File: config.mk
export PLATFORM = ihp-sg13g2
export DESIGN_NAME = mem_arbiter
export DESIGN_NICKNAME = d
export VERILOG_FILES = /design/src/rtl/mem_arbiter.sv
export SDC_FILE = /design/constraint.sdc
export NUM_CORES = 1
export LEC_CHECK = 0
export BUFFER_PORTS_ARGS = -buffer_cell sg13g2_buf_2
export CORE_MARGIN = 24
export CORE_UTILIZATION = 30
export CTS_CLUSTER_DIAMETER = 120
export DETAILED_ROUTE_END_ITERATION = 16
export PLACE_DENSITY = 0.55
export SLEW_MARGIN = 20
export SYNTH_ARGS = -nofsm -noshare
export SYNTH_HDL_FRONTEND = slang
export SYNTH_SLANG_ARGS = --single-unit
File: constraint.sdc
create_clock -name clk -period 1.1 [get_ports clk]
set_input_delay 0.22 -clock clk [delete_from_list [all_inputs] [get_ports clk]]
set_output_delay 0.22 -clock clk [all_outputs]
set_load 0.02 [all_outputs]
File: src/rtl/mem_arbiter.sv
// Two-port memory arbiter: instruction fetch (0) and data (1) share one memory port.
// Define MEM_ARBITER_FIXED_PRIO_EN for fixed priority to requester 0; round-robin otherwise.
module mem_arbiter #(
  parameter int AW = 32,
  parameter int DW = 32
) (
  input  logic          clk,
  input  logic          rst,
  input  logic          req0,
  input  logic          req1,
  input  logic          we0,
  input  logic          we1,
  input  logic [AW-1:0] addr0,
  input  logic [AW-1:0] addr1,
  input  logic [DW-1:0] wdata0,
  input  logic [DW-1:0] wdata1,
  output logic          gnt0,
  output logic          gnt1,
  output logic          rvalid0,
  output logic          rvalid1,
  output logic [DW-1:0] rdata0,
  output logic [DW-1:0] rdata1,
  output logic          mem_w,
  output logic [AW-1:0] mem_addr,
  output logic [DW-1:0] mem_wdata,
  input  logic [DW-1:0] mem_rdata
);

  logic          rvalid0_q, rvalid0_d;
  logic          rvalid1_q, rvalid1_d;
  logic [DW-1:0] rdata0_q, rdata0_d;
  logic [DW-1:0] rdata1_q, rdata1_d;
  logic [3:0]    starve0_q, starve0_d;
  logic [3:0]    starve1_q, starve1_d;

`ifdef MEM_ARBITER_FIXED_PRIO_EN
  always_comb begin
    gnt0 = ~rst & req0;
    gnt1 = ~rst & req1 & ~req0;
  end
`else
  // lastGnt_q names the requester granted most recently; the other one wins a tie.
  logic lastGnt_q, lastGnt_d;

  always_comb begin
    gnt0 = 1'b0;
    gnt1 = 1'b0;
    if (!rst) begin
      if (req0 && req1) begin
        gnt0 = lastGnt_q;
        gnt1 = ~lastGnt_q;
      end else begin
        gnt0 = req0;
        gnt1 = req1;
      end
    end
    lastGnt_d = lastGnt_q;
    if (gnt0) begin
      lastGnt_d = 1'b0;
    end else if (gnt1) begin
      lastGnt_d = 1'b1;
    end
  end

  always_ff @(posedge clk) begin
    if (rst) begin
      lastGnt_q <= 1'b1;
    end else begin
      lastGnt_q <= lastGnt_d;
    end
  end
`endif

  always_comb begin
    mem_w     = 1'b0;
    mem_addr  = '0;
    mem_wdata = '0;
    if (gnt0) begin
      mem_w     = we0;
      mem_addr  = addr0;
      mem_wdata = wdata0;
    end else if (gnt1) begin
      mem_w     = we1;
      mem_addr  = addr1;
      mem_wdata = wdata1;
    end
  end

  // Starvation counts clear whenever the requester is granted or stops asking.
  always_comb begin
    rvalid0_d = gnt0 & ~we0;
    rvalid1_d = gnt1 & ~we1;
    rdata0_d  = rvalid0_d ? mem_rdata : rdata0_q;
    rdata1_d  = rvalid1_d ? mem_rdata : rdata1_q;
    starve0_d = 4'd0;
    starve1_d = 4'd0;
    if (req0 && !gnt0) begin
      starve0_d = (starve0_q == 4'd15) ? 4'd15 : starve0_q + 4'd1;
    end
    if (req1 && !gnt1) begin
      starve1_d = (starve1_q == 4'd15) ? 4'd15 : starve1_q + 4'd1;
    end
  end

  always_ff @(posedge clk) begin
    if (rst) begin
      rvalid0_q <= 1'b0;
      rvalid1_q <= 1'b0;
      rdata0_q  <= '0;
      rdata1_q  <= '0;
      starve0_q <= 4'd0;
      starve1_q <= 4'd0;
    end else begin
      rvalid0_q <= rvalid0_d;
      rvalid1_q <= rvalid1_d;
      rdata0_q  <= rdata0_d;
      rdata1_q  <= rdata1_d;
      starve0_q <= starve0_d;
      starve1_q <= starve1_d;
    end
  end

  // A read accepted just before reset must not show up while reset is held.
  assign rvalid0 = rvalid0_q & ~rst;
  assign rvalid1 = rvalid1_q & ~rst;
  assign rdata0  = rst ? '0 : rdata0_q;
  assign rdata1  = rst ? '0 : rdata1_q;

endmodule

File: ihp-sg13g2_excerpts/config.mk
# Some lines of ihp-sg13g2/config.mk
# A value set with ?= is a default, which the design's own settings replace.
export DONT_USE_CELLS += \
sg13g2_lgcp_1 \
sg13g2_sighold \
sg13g2_slgcp_1 \
sg13g2_dfrbp_2
export IO_PLACER_V ?= Metal2
export IO_PLACER_H ?= Metal3
export MIN_ROUTING_LAYER    ?= Metal2
export MAX_ROUTING_LAYER    ?= Metal5
File: ihp-sg13g2_excerpts/tech.lef
# Some lines of ihp-sg13g2/lef/sg13g2_tech.lef
LAYER Metal1
  TYPE ROUTING ;
  DIRECTION HORIZONTAL ;
  PITCH 0.42 ;
  WIDTH 0.16 ;
END Metal1
LAYER Metal2
  TYPE ROUTING ;
  DIRECTION VERTICAL ;
  PITCH 0.48 ;
  WIDTH 0.20 ;
END Metal2
LAYER Metal3
  TYPE ROUTING ;
  DIRECTION HORIZONTAL ;
  PITCH 0.42 ;
  WIDTH 0.20 ;
END Metal3
LAYER Metal4
  TYPE ROUTING ;
  DIRECTION VERTICAL ;
  PITCH 0.48 ;
  WIDTH 0.20 ;
END Metal4
LAYER Metal5
  TYPE ROUTING ;
  DIRECTION HORIZONTAL ;
  PITCH 0.42 ;
  WIDTH 0.20 ;
END Metal5
# Some lines of ihp-sg13g2/lef/sg13g2_stdcell.lef
SITE CoreSite
  CLASS CORE ;
  SIZE 0.48 BY 3.78 ;
END CoreSite
File: ihp-sg13g2_excerpts/setRC.tcl
# Some lines of ihp-sg13g2/setRC.tcl
# kohm/um and pF/um, for estimates until the routed wires are extracted.
set_layer_rc -layer Metal2 -resistance 2.53519E-03 -capacitance 1.69121E-04
set_layer_rc -layer Metal3 -resistance 1.54329E-03 -capacitance 1.82832E-04
set_layer_rc -layer Metal4 -resistance 6.31424E-04 -capacitance 1.66454E-04
set_layer_rc -layer Metal5 -resistance 6.84051E-04 -capacitance 8.57431E-05
set_wire_rc -signal -resistance 2.07259E-03 -capacitance 1.73072E-04
set_wire_rc -clock -resistance 2.48603E-03 -capacitance 1.44812E-04
File: ihp-sg13g2_excerpts/cells.lib
/* Parts of the Liberty data used for synthesis and timing (excerpt, values as in the source). It
   holds, for a selection of cell families, the type with the most total area after synthesis of run
   1. It also covers part of the worst setup path after synthesis of run 1. Delay tables are given
   for some arcs of that path, cut to the rows and columns near its slews and loads. Everything else
   is left out. */
/* ihp-sg13g2/lib/sg13g2_stdcell_typ_1p20V_25C.lib */
library (sg13g2_stdcell_typ_1p20V_25C) {
  delay_model : table_lookup;
  capacitive_load_unit (1,pf);
  leakage_power_unit : "1pW";
  time_unit : "1ns";
  voltage_unit : "1V";
  input_threshold_pct_fall : 50;
  input_threshold_pct_rise : 50;
  nom_temperature : 25;
  nom_voltage : 1.2;
  output_threshold_pct_fall : 50;
  output_threshold_pct_rise : 50;
  slew_lower_threshold_pct_fall : 20;
  slew_lower_threshold_pct_rise : 20;
  slew_upper_threshold_pct_fall : 80;
  slew_upper_threshold_pct_rise : 80;
  operating_conditions (sg13g2_stdcell_typ_1p20V_25C) {
    process : 1;
    temperature : 25;
    voltage : 1.2;
  }
  lu_table_template (TIMING_DELAY_7x7ds1) {
    variable_1 : input_net_transition;
    variable_2 : total_output_net_capacitance;
  }
  cell (sg13g2_buf_4) {
    area : 14.5152;
    pin (X) {
      direction : "output";
      function : "A";
      timing () {
        related_pin : "A";
        timing_sense : positive_unate;
        timing_type : combinational;
        cell_fall (TIMING_DELAY_7x7ds1) {
          index_1 ("0.0186, 0.0966");
          index_2 ("0.001, 0.0936");
          values ( \
            "0.0624446, 0.126646", \
            "0.0998451, 0.165055" \
          );
        }
      }
    }
    pin (A) {
      direction : "input";
      capacitance : 0.00370215;
      rise_capacitance : 0.0038592;
      fall_capacitance : 0.00354511;
    }
  }
  cell (sg13g2_buf_8) {
    area : 23.5872;
    pin (X) {
      direction : "output";
      function : "A";
      timing () {
        related_pin : "A";
        timing_sense : positive_unate;
        timing_type : combinational;
        cell_fall (TIMING_DELAY_7x7ds1) {
          index_1 ("0.0186, 0.0966");
          index_2 ("0.001, 0.1872");
          values ( \
            "0.0630408, 0.128584", \
            "0.100198, 0.166951" \
          );
        }
      }
    }
    pin (A) {
      direction : "input";
      capacitance : 0.00856578;
      rise_capacitance : 0.00870885;
      fall_capacitance : 0.00842272;
    }
  }
  cell (sg13g2_dfrbpq_1) {
    area : 48.9888;
    cell_leakage_power : 510.516;
    pin (Q) {
      direction : "output";
      function : "IQ";
    }
    pin (CLK) {
      direction : "input";
      capacitance : 0.00276968;
      rise_capacitance : 0.00296935;
      fall_capacitance : 0.00253673;
    }
    pin (D) {
      direction : "input";
      capacitance : 0.00141962;
      rise_capacitance : 0.00140953;
      fall_capacitance : 0.00142972;
    }
    pin (RESET_B) {
      direction : "input";
      capacitance : 0.00508666;
      rise_capacitance : 0.00509659;
      fall_capacitance : 0.00507838;
    }
    ff (IQ,IQN) {
      clear : "RESET_B'";
      clocked_on : "CLK";
      next_state : "D";
    }
  }
  cell (sg13g2_mux2_1) {
    area : 18.144;
    cell_leakage_power : 246.339;
    pin (X) {
      direction : "output";
      function : "(!S*A0)+(S*A1)";
    }
    pin (A0) {
      direction : "input";
      capacitance : 0.00278055;
      rise_capacitance : 0.00282301;
      fall_capacitance : 0.00273808;
    }
    pin (A1) {
      direction : "input";
      capacitance : 0.00288461;
      rise_capacitance : 0.0029269;
      fall_capacitance : 0.00284232;
    }
    pin (S) {
      direction : "input";
      capacitance : 0.00505031;
      rise_capacitance : 0.00509659;
      fall_capacitance : 0.00500403;
    }
  }
  cell (sg13g2_nand2_2) {
    area : 10.8864;
    pin (Y) {
      direction : "output";
      function : "!(A*B)";
      timing () {
        related_pin : "B";
        timing_sense : negative_unate;
        timing_type : combinational;
        cell_fall (TIMING_DELAY_7x7ds1) {
          index_1 ("0.0186, 0.0966");
          index_2 ("0.001, 0.0468");
          values ( \
            "0.0335398, 0.133185", \
            "0.0573555, 0.170153" \
          );
        }
      }
    }
    pin (A) {
      direction : "input";
      capacitance : 0.00559162;
      rise_capacitance : 0.00568422;
      fall_capacitance : 0.00549903;
    }
    pin (B) {
      direction : "input";
      capacitance : 0.00571313;
      rise_capacitance : 0.00595231;
      fall_capacitance : 0.00547395;
    }
  }
  cell (sg13g2_nand3_1) {
    area : 9.072;
    cell_leakage_power : 87.1848;
    pin (Y) {
      direction : "output";
      function : "!(A*B*C)";
    }
    pin (A) {
      direction : "input";
      capacitance : 0.00287977;
      rise_capacitance : 0.00291574;
      fall_capacitance : 0.0028438;
    }
    pin (B) {
      direction : "input";
      capacitance : 0.00300949;
      rise_capacitance : 0.00311491;
      fall_capacitance : 0.00290407;
    }
    pin (C) {
      direction : "input";
      capacitance : 0.00297917;
      rise_capacitance : 0.00310025;
      fall_capacitance : 0.00285809;
    }
  }
  cell (sg13g2_nor2b_2) {
    area : 12.7008;
    pin (Y) {
      direction : "output";
      function : "!(A+!B_N)";
      timing () {
        related_pin : "A";
        timing_sense : negative_unate;
        timing_type : combinational;
        cell_rise (TIMING_DELAY_7x7ds1) {
          index_1 ("0.0186, 0.0966");
          index_2 ("0.001, 0.0468");
          values ( \
            "0.0307219, 0.166918", \
            "0.0513053, 0.202243" \
          );
        }
      }
    }
    pin (A) {
      direction : "input";
      capacitance : 0.00567165;
      rise_capacitance : 0.00582798;
      fall_capacitance : 0.00551533;
    }
    pin (B_N) {
      direction : "input";
      capacitance : 0.00268047;
      rise_capacitance : 0.00272502;
      fall_capacitance : 0.00263592;
    }
  }
  cell (sg13g2_o21ai_1) {
    area : 9.072;
    pin (Y) {
      direction : "output";
      function : "!((A1+A2)*B1)";
      timing () {
        related_pin : "A2";
        timing_sense : negative_unate;
        timing_type : combinational;
        cell_rise (TIMING_DELAY_7x7ds1) {
          index_1 ("0.0186, 0.0966");
          index_2 ("0.001, 0.0234");
          values ( \
            "0.0584838, 0.216364", \
            "0.0878974, 0.251992" \
          );
        }
      }
    }
    pin (A1) {
      direction : "input";
      capacitance : 0.00337155;
      rise_capacitance : 0.00346418;
      fall_capacitance : 0.00327892;
    }
    pin (A2) {
      direction : "input";
      capacitance : 0.0033406;
      rise_capacitance : 0.00352754;
      fall_capacitance : 0.00315366;
    }
    pin (B1) {
      direction : "input";
      capacitance : 0.00320963;
      rise_capacitance : 0.00329962;
      fall_capacitance : 0.00311964;
    }
  }
}
Word level (Yosys, flattened, before mapping)
Index checks and enable logic that the tools add are counted.
{"block": "totals", "ff_bits": 67, "inputBits": 166, "output_inout_bits": 133, "wordCells": 29}
{"block": "op_classes", "muxes": 14, "bitwise": 8, "reduce_logical": 2}
{"operator": "$mux W32", "n": 6}
{"operator": "$mux W1", "n": 8}
{"operator": "$and A1 B1 Y1", "n": 4}
{"operator": "$not A1 Y1", "n": 4}
{"operator": "$reduce_bool A2 Y1", "n": 1}
{"operator": "$logic_and A1 B1 Y1", "n": 1}

Logic depth before layout (Yosys ltp)
Gate-level depths: netlist of run 1.
{"block": "logic_depth", "word_depth": 5, "ltp_mapped": 6, "ltp_nobuf": 3}

Worst setup path after synthesis of run 1
Ideal clock, no wire load.
{"block": "synth_path", "path_type": "input-to-output", "startpoint": "in rst", "endpoint": "out mem_addr[23]", "t_arrival_ps": 781, "required_time_ps": 880, "slack_ps": 99, "path_stages": 6, "n_path_buf": 3, "cell_sequence": "buf_8 nor2b_2 nand2_2 buf_8 buf_4 o21ai_1"}
{"block": "synth_via", "elab_chain_len": 3, "word_cells_on_any_way": 4, "classes_between": "4 x mux"}
{"element": "from (decl)", "line_no": "8", "text": "input logic rst,"}
{"element": "$mux W1", "line_no": "48", "text": "if (!rst) begin"}
{"element": "$mux W32", "line_no": "82", "text": "end else if (gnt1) begin"}
{"element": "$mux W32 (*)", "line_no": "78", "text": "if (gnt0) begin"}
{"element": "to (decl)", "line_no": "24", "text": "output logic [AW-1:0] mem_addr,"}
Every way passes the cells marked *; elsewhere a longest branch is shown, timed or not.

Worst setup path in the final report of run 1
{"block": "layout_path", "startpoint": "reg lastGnt_q", "endpoint": "out mem_addr[10]"}
{"block": "layout_via", "elab_chain_len": 5, "word_cells_on_any_way": 7, "classes_between": "6 x mux; 1 x bitwise"}
{"element": "from (decl)", "line_no": "43", "text": "logic lastGnt_q, lastGnt_d;"}
{"element": "from (signal assigned)", "line_no": "69", "text": "lastGnt_q <= lastGnt_d;"}
{"element": "$not A1 Y1", "line_no": "51", "text": "gnt1 = ~lastGnt_q;"}
{"element": "$mux W1", "line_no": "49", "text": "if (req0 && req1) begin"}
{"element": "$mux W1", "line_no": "48"}
{"element": "$mux W32", "line_no": "82"}
{"element": "$mux W32 (*)", "line_no": "78"}
Marked as above.

Use of the excerpt's cells after synthesis of run 1
{"cell_type": "dfrbpq_1", "n": 67, "area_um2": 3282.2}
{"cell_type": "mux2_1", "n": 64, "area_um2": 1161.2}
{"cell_type": "nand3_1", "n": 65, "area_um2": 589.7}
{"cell_type": "o21ai_1", "n": 65, "area_um2": 589.7}
{"cell_type": "nor2b_2", "n": 43, "area_um2": 546.1}
{"cell_type": "buf_8", "n": 14, "area_um2": 330.2}
{"cell_type": "buf_4", "n": 8, "area_um2": 116.1}
{"cell_type": "nand2_2", "n": 2, "area_um2": 21.8}
{"cell_type": "other types (12)", "n": 152, "area_um2": 1146.7}
{"cell_type": "total", "n": 480, "area_um2": 7783.8}

Worst setup path after synthesis of run 1, arc by arc
Ideal clock, no wire load.
{"block": "synth_path_start", "path_type": "input-to-output", "input_arrival_ns": 0.2200}
{"cell_type": "buf_8", "arc": "A to X", "edges": "fall to fall", "input_slew_ns": 0.0000, "load_pF": 0.0220, "cell_delay_ns": 0.0616, "t_out_ns": 0.2816}
{"cell_type": "nor2b_2", "arc": "A to Y", "edges": "fall to rise", "input_slew_ns": 0.0232, "load_pF": 0.0060, "cell_delay_ns": 0.0468, "t_out_ns": 0.3283}
{"cell_type": "nand2_2", "arc": "B to Y", "edges": "rise to fall", "input_slew_ns": 0.0434, "load_pF": 0.0136, "cell_delay_ns": 0.0696, "t_out_ns": 0.3979}
{"cell_type": "buf_8", "arc": "A to X", "edges": "fall to fall", "input_slew_ns": 0.0568, "load_pF": 0.0331, "cell_delay_ns": 0.0927, "t_out_ns": 0.4906}
{"cell_type": "buf_4", "arc": "A to X", "edges": "fall to fall", "input_slew_ns": 0.0291, "load_pF": 0.0315, "cell_delay_ns": 0.0887, "t_out_ns": 0.5793}
{"cell_type": "o21ai_1", "arc": "A2 to Y", "edges": "fall to rise", "input_slew_ns": 0.0389, "load_pF": 0.0200, "cell_delay_ns": 0.2014, "t_out_ns": 0.7807}
{"block": "synth_capture", "t_arrival_ns": 0.7807, "required_time_ns": 0.8800, "slack_ns": 0.0993}

==> impl_results.md, run 1 <==
* Pwr/cell area at 606.0 mW/mm^2
* Iter 0 DRT Violations at 140
* R2r endpoint: rdata1_q[0]
* Worst endpoint data arrival time at 1.14 ns
* IO Pins at 299
* Slowest CP cell: dfrbpq_2
* FF-to-FF path depth at 8
* Crit-path cells: nand2b_1 > nand2_2 > buf_8 > buf_16 > buf_16 > o21ai_1 > buf_2
* Largest net degree at the start of global routing at 17
* Hold WC Path Type: input port to register
* Critical Path Sink Type: primary output
* Grt Metal4 use at 0%
* GR Util Metal3 at 14.28%
* Area of the multi-input gates at 0.003544 mm^2
* CP Launch Type: register
* Max-slew headroom at 92.48%
* Min setup slack post-route at -0.2588 ns
* Failing checks: max-fanout violations, negative setup slack
* Yosys warning total at 1
* Storage cell area at 0.003284 mm^2
* Syn avg cell area at 16.22 um^2
* Tapcell Cnt at 0
* Sequential area share after synthesis at 42.17%
* Share of cells above drive strength 1 at 44.40%
* DRC at 0
* Post-route ant nets at 0
* Height of the die at 209.1 um
* Setup crit start: lastGnt_q
* Clock Skew at 0.008806 ns
* First-pass GRT wire length at 36950 um
* Commonest cells in the netlist: dfrbpq_1, inv_1, nand3_1, o21ai_1, mux2_1
* Final Wtd Congestion at 0.6367
* Die area at 0.04371 mm^2
* FF-to-FF Start: lastGnt_q
* Initial DRT Pass Iterations at 4
* Worst-path clk slew at 0.03 ns
* RSZ-0062 raised after global routing: yes
* Avg WL per Cell at 26.37 um
* CP Class: register to primary output
* Most common cell in the synthesized netlist: dfrbpq_1
* Final Cell Area at 0.01299 mm^2
* Core Region at 0.02492 mm^2
* Vias at 4613
* Max Freq at 0.7359 GHz
* Fillers at 1423
* Clock tree buffer depth at 2
* Tot Pwr at 7.872 mW
* #FFs+latches synth at 67
* P_leak at 858.6 nW
* Post-Syn Area at 0.007784 mm^2
* Num CTS Buffers at 17
* H-tree depth at 4
* Worst Tran Pin Value at 0.1887 ns
* Hold path depth at 3
* Gr usage total at 7.537%
* Max-fanout violation count at 1
* Post-synthesis cell type count at 20
* Root Driver: buf_8
* Ratio of final minimum period to clock period at 123.5%
* Maxcap violations at 0
* Metal2 GRT Util at 15.96%
* CTS tree: built
* Worst skew pair latency at 0.30 ns
* Die W at 209.1 um
* Nets at 1119
* CP dominant cell by count: buf_16
* Dpl cell area at 0.01180 mm^2
* Crit path largest cell delay at 0.20 ns
* WL final at 25420 um
* Row cnt at 41
* Max FO, Critical Path at 8
* CP required at 0.88 ns
* Register-to-register setup slack at 0.04 ns
* Vias in the first global route at 5083
* Setup violators final at 67
* Most Crowded Layer GR: Metal2
* # clock sinks at 67
* DP HPWL at 21820 um
* Fin. max-slew vios at 0
* Antenna diodes at 0
* Mapped Cells at 480
* Via density at 4.785
* Starting Density at 31.23%
* Port Buffers at 298
* Initial antenna violation count at 0
* Run status: complete, but fails checks
* Top_reg_cell synth: dfrbpq_1
* Shortest period the worst path allows at 1.359 ns
* Final hold violation count at 0
* Global route overflow at 0
* Yosys top cell by area: dfrbpq_1
* Peak VDD IR at 9.831 mV
* Top post-synthesis cells by area: dfrbpq_1, mux2_1, nand3_1
* Yosys top cell area share at 42.17%
* Area Overhead vs Synth at 66.90%
* CP Capture Point: mem_addr[10]
[metal layers]
| metal | vias to the layer above | wire length [um] |
|---|---|---|
| Metal1 | 2496 | - |
| Metal2 | 2063 | 11870 |
| Metal3 | 54 | 13250 |
| Metal4 | 0 | 294 |
| Metal5 | - | 0 |
[flip-flops by register name, summed over array words and instances, names as in the netlist]
| signal | flops |
|---|---|
| rvalid0_q | 1 |
| lastGnt_q | 1 |
| rdata1_q | 32 |
| rvalid1_q | 1 |
| rdata0_q | 32 |
[cells in the final DEF (no fill, tap or decap), types with 47 or more instances in the layout]
| cell | n |
|---|---|
| nor2b_1 | 54 |
| buf_1 | 69 |
| mux2_1 | 64 |
| nand3_1 | 65 |
| tiehi | 67 |
| dfrbpq_1 | 66 |
| nor2b_2 | 47 |
| inv_1 | 79 |
| o21ai_1 | 65 |
| buf_2 | 310 |
[per-stage QoR]
step | std cells | hold WS (ns) | setup TNS [ns] | setup slack (ns) | utilization, %
floorplan | 546 | 0.3095 | 0 | 0.09932 | -
global placement | 926 | 0.3492 | -2.191 | -0.05825 | 47.33
detailed placement | 927 | 0.3574 | -5.599 | -0.2035 | 47.36
CTS | 966 | 0.1344 | -20.76 | -0.2772 | 51.64
global route | 964 | 0.1452 | -19.01 | -0.3272 | 52.13
finish | 964 | 0.1433 | -13.39 | -0.2588 | 52.13
[what timing repair did]
item                                    in CTS  in global routing
pin swaps                                    3                  4
setup buffers                                9                  3
gates resized for setup                     20                 17
hold buffers                                 0                  0
endpoints found under the setup margin      95                124
[worst min path at each step]
stage	slack [ns]	startpoint	end
after global placement	0.35	lastGnt_q	rvalid0_q
after CTS	0.13	we0	rvalid0_q
after floorplan	0.31	req0	rvalid0_q
after detailed placement	0.36	lastGnt_q	rvalid0_q
after global routing	0.15	we0	rvalid0_q
final	0.14	we0	rvalid0_q
[layout make-up]
cell class / count / area share [%]
clock buffers: 17 / 5.768
clock inverters: 13 / 0.5447
inverters: 66 / 2.765
multi-input cells: 306 / 27.28
flip-flops and latches: 67 / 25.28
tie cells: 67 / 3.743
repair buffers: 428 / 34.62
[cells by family after synthesis]
kind of cell           synth area share [%]
flip-flops                            42.17
other                               0.09324
buffers and inverters                 12.40
AO/OA/AOI/OAI                         7.576
multiplexers                          14.92
AND/OR/NAND/NOR                       22.84
[worst max-delay path: cells and delay by family (launching register included)]
| kind | cells | cell delay, ns |
|---|---|---|
| and+or+nand+nor | 2 | 0.17 |
| buffers and inverters | 4 | 0.37 |
| DFF | 1 | 0.20 |
| AOI/OAI and AO/OA | 1 | 0.10 |
[power breakdown]
| group | internal, mW | switching [mW] |
|---|---|---|
| Combinational | 0.711 | 0.590 |
| Sequential | 3.44 | 0.0169 |
| Clock | 2.21 | 0.907 |
| Total | 6.36 | 1.51 |
Note: power is estimated with default switching activity, not from simulation.
==> inputs of run 2 (changes only) <==
- clock period: 1.1 -> 1.4 ns (I/O delays scaled with it)
==> run 2 against run 1 <==
  * Critical path type unchanged
  * Total power decreased by 22%
  * Largest cell class unchanged
  * The flow still finishes with violations (max-fanout violations, negative setup slack)
  * Largest power group unchanged
  * Sequential share of layout area rose by 1.2 points
  * Sequential power decreased by 22%
  * Core utilization is 2.3 points lower
  * Combinational power shrank 26%
  * Cell area decreased by 4.4%
  * First-iteration DRC count grew 56%
  * Via count decreased by 2.3%
==> impl_results.md, run 2 (synthesis gave the netlist of run 1 again) <==
* Vias at 4505 (-2.3%)
* Row cnt at 41 (unchanged)
* Peak VDD IR at 8.019 mV (-18%)
* Tot Pwr at 6.121 mW (-22%)
* Shortest period the worst path allows at 1.488 ns
* Hold buffers post-CTS at 0 (unchanged)
* Num CTS Buffers at 17 (unchanged)
* Run status: complete, but fails checks
* Ratio of final minimum period to clock period at 106.3%
* Hold WS at 0.1817 ns (+0.03842 ns)
* Setup TNS at -0.3156 ns (+13.07 ns)
* Critical Path Sink Type: primary output
* CTS tree: built
* Core Region at 0.02492 mm^2 (unchanged)
* H-tree depth at 4 (unchanged)
* Avg WL per Cell at 27.07 um (+2.6%)
* Clock tree buffer depth at 2 (unchanged)
* Worst Tran Pin Value at 0.2055 ns (+0.01689 ns)
* Antenna diodes at 0 (unchanged)
* Starting Density at 31.23% (unchanged)
* Die W at 209.1 um (unchanged)
* CP Class: register to primary output
* Share of cells above drive strength 1 at 43.84% (-0.56 points)
* Initial antenna violation count at 0 (unchanged)
* Vias in the first global route at 4893 (-3.7%)
* Iter 0 DRT Violations at 218 (+56%)
* Post-route ant nets at 0 (unchanged)
* Max-slew headroom at 91.80% (-0.67 points)
* Dpl cell area at 0.01107 mm^2 (-6.2%)
* Worst skew pair latency at 0.30 ns (about the same)
* Post-Layout Cell Count at 933 (-3.2%)
* Initial DRT Pass Iterations at 4 (unchanged)
* CP Launch Type: register
* CP required at 1.12 ns (+0.24 ns)
* P_leak at 868.0 nW (+1.1%)
* IO Pins at 299 (unchanged)
* Tapcell Cnt at 0 (unchanged)
* Clock Skew at 0.01166 ns (+0.002854 ns)
* First-pass GRT wire length at 36360 um (-1.6%)
* Commonest non-fill, non-tap cell in the layout: buf_2
* Max Freq at 0.6719 GHz
* # clock sinks at 67 (unchanged)
* Root Driver: buf_8
* Die area at 0.04371 mm^2 (unchanged)
* Maxcap violations at 0 (unchanged)
* Area Overhead vs Synth at 59.60%
* Worst-path clk slew at 0.03 ns (about the same)
* Most frequent cells in the layout: buf_2, inv_1, tiehi
* DP HPWL at 21520 um (-1.4%)
* Final Cell Area at 0.01242 mm^2 (-4.4%)
* Setup violators final at 19 (-72%)
* RSZ-0062 raised after global routing: yes
* Global route overflow at 0 (unchanged)
* Height of the die at 209.1 um (unchanged)
* Final hold violation count at 0 (unchanged)
* Min setup slack post-route at -0.08830 ns (+0.1705 ns)
* Pwr/cell area at 492.7 mW/mm^2 (-19%)
* Final design utilization at 49.85% (-2.3 points)
* Max-fanout violation count at 1 (unchanged)
* Via density at 4.829 (+0.90%)
* Worst endpoint data arrival time at 1.21 ns (+0.07 ns)
* DRC at 0 (unchanged)
* Top Registers: rdata0_q: 32 flops, rdata1_q: 32 flops
* Port Buffers at 298 (unchanged)
* Setup slack at placement at 0.02508 ns (+0.2286 ns)
* Placed cells at 873 (-5.8%)
* WL final at 25250 um (-0.67%)
* Nets at 1088 (-2.8%)
* Gr usage total at 7.472% (-0.065 points)
* Final Wtd Congestion at 0.6399 (+0.50%)
* Max FO, Critical Path at 5 (-3)
* Largest net degree at the start of global routing at 17 (unchanged)
* Hold WC Path Type: input port to register
* Failing checks: max-fanout violations, negative setup slack
* Fin. max-slew vios at 0 (unchanged)
## run 2: cell types whose count changed in the layout (fill, tap and decap cells not counted)
| cell | before | now |
|---|---|---|
| buf_16 | 24 | 19 |
| buf_8 | 26 | 20 |
| nor2b_1 | 54 | 58 |
| buf_4 | 16 | 10 |
| buf_1 | 69 | 53 |
| buf_2 | 310 | 312 |
| nor2b_2 | 47 | 43 |
## run 2: repair_timing
item	4_1_cts	5_1_grt
setup buffers	25	10
pin swaps	5	21
gates resized for setup	16	25
setup endpoints to repair	63	67
## run 2: path summary, 6_finish.rpt
kind | from | end | slack (ns) | cells after the start
worst max-delay path | lastGnt_q | mem_addr[12] | -0.09 | 6
worst min register to register | lastGnt_q | lastGnt_q | 0.37 | 2
worst max register to register | lastGnt_q | lastGnt_q | 0.14 | 14
worst min-delay path | req0 | rvalid0_q | 0.18 | 3
## run 2: report_power, final
group,switching (mW),internal [mW]
Sequential,0.0123,2.70
Combinational,0.458,0.509
Clock,0.704,1.74
Total,1.17,4.95
## run 2: layout make-up
class                   count  area (um^2)
clock buffers              17        749.3
repair buffers            397         3945
flip-flops and latches     67         3284
fillers                  1525        12500
multi-input cells         306         3529
inverters                  66        359.3
clock inverters            13        70.76
tie cells                  67        486.3
## run 2: metal layers
layer,up-vias,track usage (%),wire length (um)
Metal1,2451,-,-
Metal2,2001,16.25,12100
Metal3,47,13.82,13040
Metal4,6,0,110
Metal5,-,0,9
## run 2: worst max-delay path: stages (launching register included)
cell      delay (ns)
dfrbpq_2        0.20
nand2b_1        0.09
nand2_2         0.12
buf_2           0.12
buf_1           0.09
o21ai_1         0.15
buf_2           0.15
==> inputs of run 3 (changes only) <==
- CTS_CLUSTER_DIAMETER: 120 -> 100
- GPL_TIMING_DRIVEN: not set -> 0
==> run 3 against run 2 <==
  * The run still ends with max-fanout violations, negative setup slack unresolved
  * Worst hold slack got worse by 0.0033 ns
  * Sequential share of layout area decreased by 0.65 points
  * Die area unchanged
  * Clock power about the same
  * First-iteration DRC count decreased by 4.6%
  * Core utilization increased by 1.3 points
  * Non-clock buffer count increased by 4
  * Worst setup slack got worse by 0.090 ns
  * Wire length increased by 8.9%
  * Clock skew decreased by 0.0054 ns
  * Cell area increased by 2.5%
  * Final cell count increased by 0.43%
  * Largest cell class unchanged
==> impl_results.md, run 3 (synthesis gave the netlist of run 1 again) <==
* P_leak at 861.4 nW (-0.76%)
* H-tree depth at 4 (unchanged)
* DRC at 0 (unchanged)
* Initial antenna violation count at 0 (unchanged)
* Setup slack at placement at -0.3334 ns (-0.3585 ns)
* CP Class: register to primary output
* Worst path bufs/invs at 6 (+3)
* Crit-path cells: nand2b_1 > buf_1 > nand2_2 > buf_8 > buf_16 > buf_16 > buf_16 > o21ai_1 > buf_2
* Setup crit start: lastGnt_q
* Iter 0 DRT Violations at 208 (-4.6%)
* Global route overflow at 0 (unchanged)
* CP dominant cell by count: buf_16
* Vias at 4559 (+1.2%)
* FF-to-FF Start: lastGnt_q
* Setup violators final at 62 (+43)
* FF-to-FF path depth at 17 (+3)
* Via density at 4.866 (+0.77%)
* Ratio of final minimum period to clock period at 112.7% (+6.4 points)
* Commonest non-fill, non-tap cell in the layout: buf_2
* Slowest CP cell: dfrbpq_2
* Root Driver: buf_8
* R2r endpoint: lastGnt_q
* Placed cells at 881 (+0.92%)
* Fillers at 1472 (-3.5%)
* Core Region at 0.02492 mm^2 (unchanged)
* Hold WS at 0.1784 ns (-0.003279 ns)
* Clock Skew at 0.006280 ns (-0.005381 ns)
* Final Wtd Congestion at 0.6297 (-1.6%)
* Crit path largest cell delay at 0.20 ns (about the same)
* Post-route ant nets at 0 (unchanged)
* CTS tree: built
* CP Capture Point: mem_wdata[11]
* Peak VDD IR at 11.19 mV (+40%)
* IO Pins at 299 (unchanged)
* Height of the die at 209.1 um (unchanged)
* Worst-path clk slew at 0.03 ns (about the same)
* Max Freq at 0.6337 GHz (-5.7%)
* Fin. max-slew vios at 0 (unchanged)
* Tapcell Cnt at 0 (unchanged)
* Starting Density at 31.23% (unchanged)
* Die W at 209.1 um (unchanged)
* Shortest period the worst path allows at 1.578 ns (+0.08973 ns)
* Hold WC Path Type: input port to register
* Nets at 1092 (+0.37%)
* Failing checks: max-fanout violations, negative setup slack
* Most frequent cells in the layout: buf_2, inv_1, tiehi
* Critical Path Sink Type: primary output
* Setup TNS at -6.294 ns (-5.978 ns)
* Post-Layout Cell Count at 937 (+0.43%)
* # clock sinks at 67 (unchanged)
* Vias in the first global route at 5024 (+2.7%)
* Die area at 0.04371 mm^2 (unchanged)
* Worst skew pair latency at 0.29 ns (about the same)
* Share of cells above drive strength 1 at 46.10% (+2.3 points)
* Largest net degree at the start of global routing at 17 (unchanged)
* First-pass GRT wire length at 39230 um (+7.9%)
* Area Overhead vs Synth at 63.61%
* Initial DRT Pass Iterations at 4 (unchanged)
* Register-to-register setup slack at -0.04 ns (-0.18 ns)
* Hold buffers post-CTS at 0 (unchanged)
* Run status: complete, but fails checks
* Row cnt at 41 (unchanged)
* Top Registers: rdata0_q: 32 flops, rdata1_q: 32 flops
* Max-fanout violation count at 1 (unchanged)
* DP HPWL at 23210 um (+7.9%)
* CP delay by family, top: buffers and inverters
* Worst Tran Pin Value at 0.2958 ns (+0.09029 ns)
* Max FO, Critical Path at 8 (+3)
* Min setup slack post-route at -0.1780 ns (-0.08973 ns)
* Num CTS Buffers at 17 (unchanged)
* WP depth at 9 (+3)
* CP required at 1.12 ns (about the same)
* CP Launch Type: register
* Pwr/cell area at 485.9 mW/mm^2 (-1.4%)
* Final hold violation count at 0 (unchanged)
* RSZ-0062 raised after global routing: yes
* Clock tree buffer depth at 2 (unchanged)
* Gr usage total at 8.163% (+0.69 points)
* WL final at 27500 um (+8.9%)
* Antenna diodes at 0 (unchanged)
* Avg WL per Cell at 29.35 um (+8.4%)
* Worst endpoint data arrival time at 1.30 ns (+0.09 ns)
* Worst hold start: req0
* Maxcap violations at 0 (unchanged)
* Max-slew headroom at 88.20% (-3.6 points)
* Port Buffers at 297 (-0.34%)
==> run 3: cell type report <==
| cell class | instances | area (um^2) | share of cell area, % |
|---|---|---|---|
| buffer | 40 | 705.8 | 5.542 |
| clock buffer | 17 | 749.3 | 5.884 |
| clock inverter | 13 | 70.76 | 0.5556 |
| inverter | 66 | 361.1 | 2.835 |
| multi-input combinational | 306 | 3531 | 27.72 |
| sequential | 67 | 3284 | 25.79 |
| tie | 67 | 486.3 | 3.818 |
| timing repair buffer | 361 | 3547 | 27.85 |
==> run 3: report_power, final <==
part           total [mW]  internal, mW  switching [mW]
sequential           2.71          2.70          0.0123
clock                2.44          1.73           0.700
combinational        1.04         0.554           0.484
==> run 3: routing by layer <==
layer	routed length [um]	vias to the layer above	track usage [%]	part of all wire (%)
Metal1	-	2458	-	-
Metal3	13470	80	14.43	49
Metal5	3	-	0	0.011
Metal2	13710	2019	18.60	50
Metal4	312	2	0	1.1
==> run 3: how the worst min path moves through the flow <==
| stage | end | slack, ns | cells past startpoint |
|---|---|---|---|
| after global placement | rvalid0_q | 0.34 | 2 |
| after detailed placement | rvalid0_q | 0.35 | 2 |
| final | rvalid0_q | 0.18 | 3 |
| after floorplan | rvalid0_q | 0.33 | 2 |
| after global routing | rvalid0_q | 0.18 | 3 |
| after CTS | rvalid0_q | 0.17 | 3 |
==> run 3: per-stage QoR <==
step / power, mW / util [%] / area (um^2)
2_1_floorplan: 3.252 / - / 8263
3_3_place_gp: 3.614 / 43.97 / 10960
3_5_place_dp: 3.659 / 45.07 / 11230
4_1_cts: 6.200 / 50.35 / 12550
5_1_grt: 6.392 / 51.10 / 12740
6_report: 6.188 / 51.10 / 12740
==> run 3: worst min-delay path: stages <==
cell and delay, ns:
buf_2 0.08, nand2b_2 0.04, nor3_1 0.03
==> run 3: what timing repair did <==
action                                  4_1_cts  5_1_grt
setup buffers                                25        5
endpoints found under the setup margin      108      110
gates resized for setup                      56       17
pin swaps                                     7       11
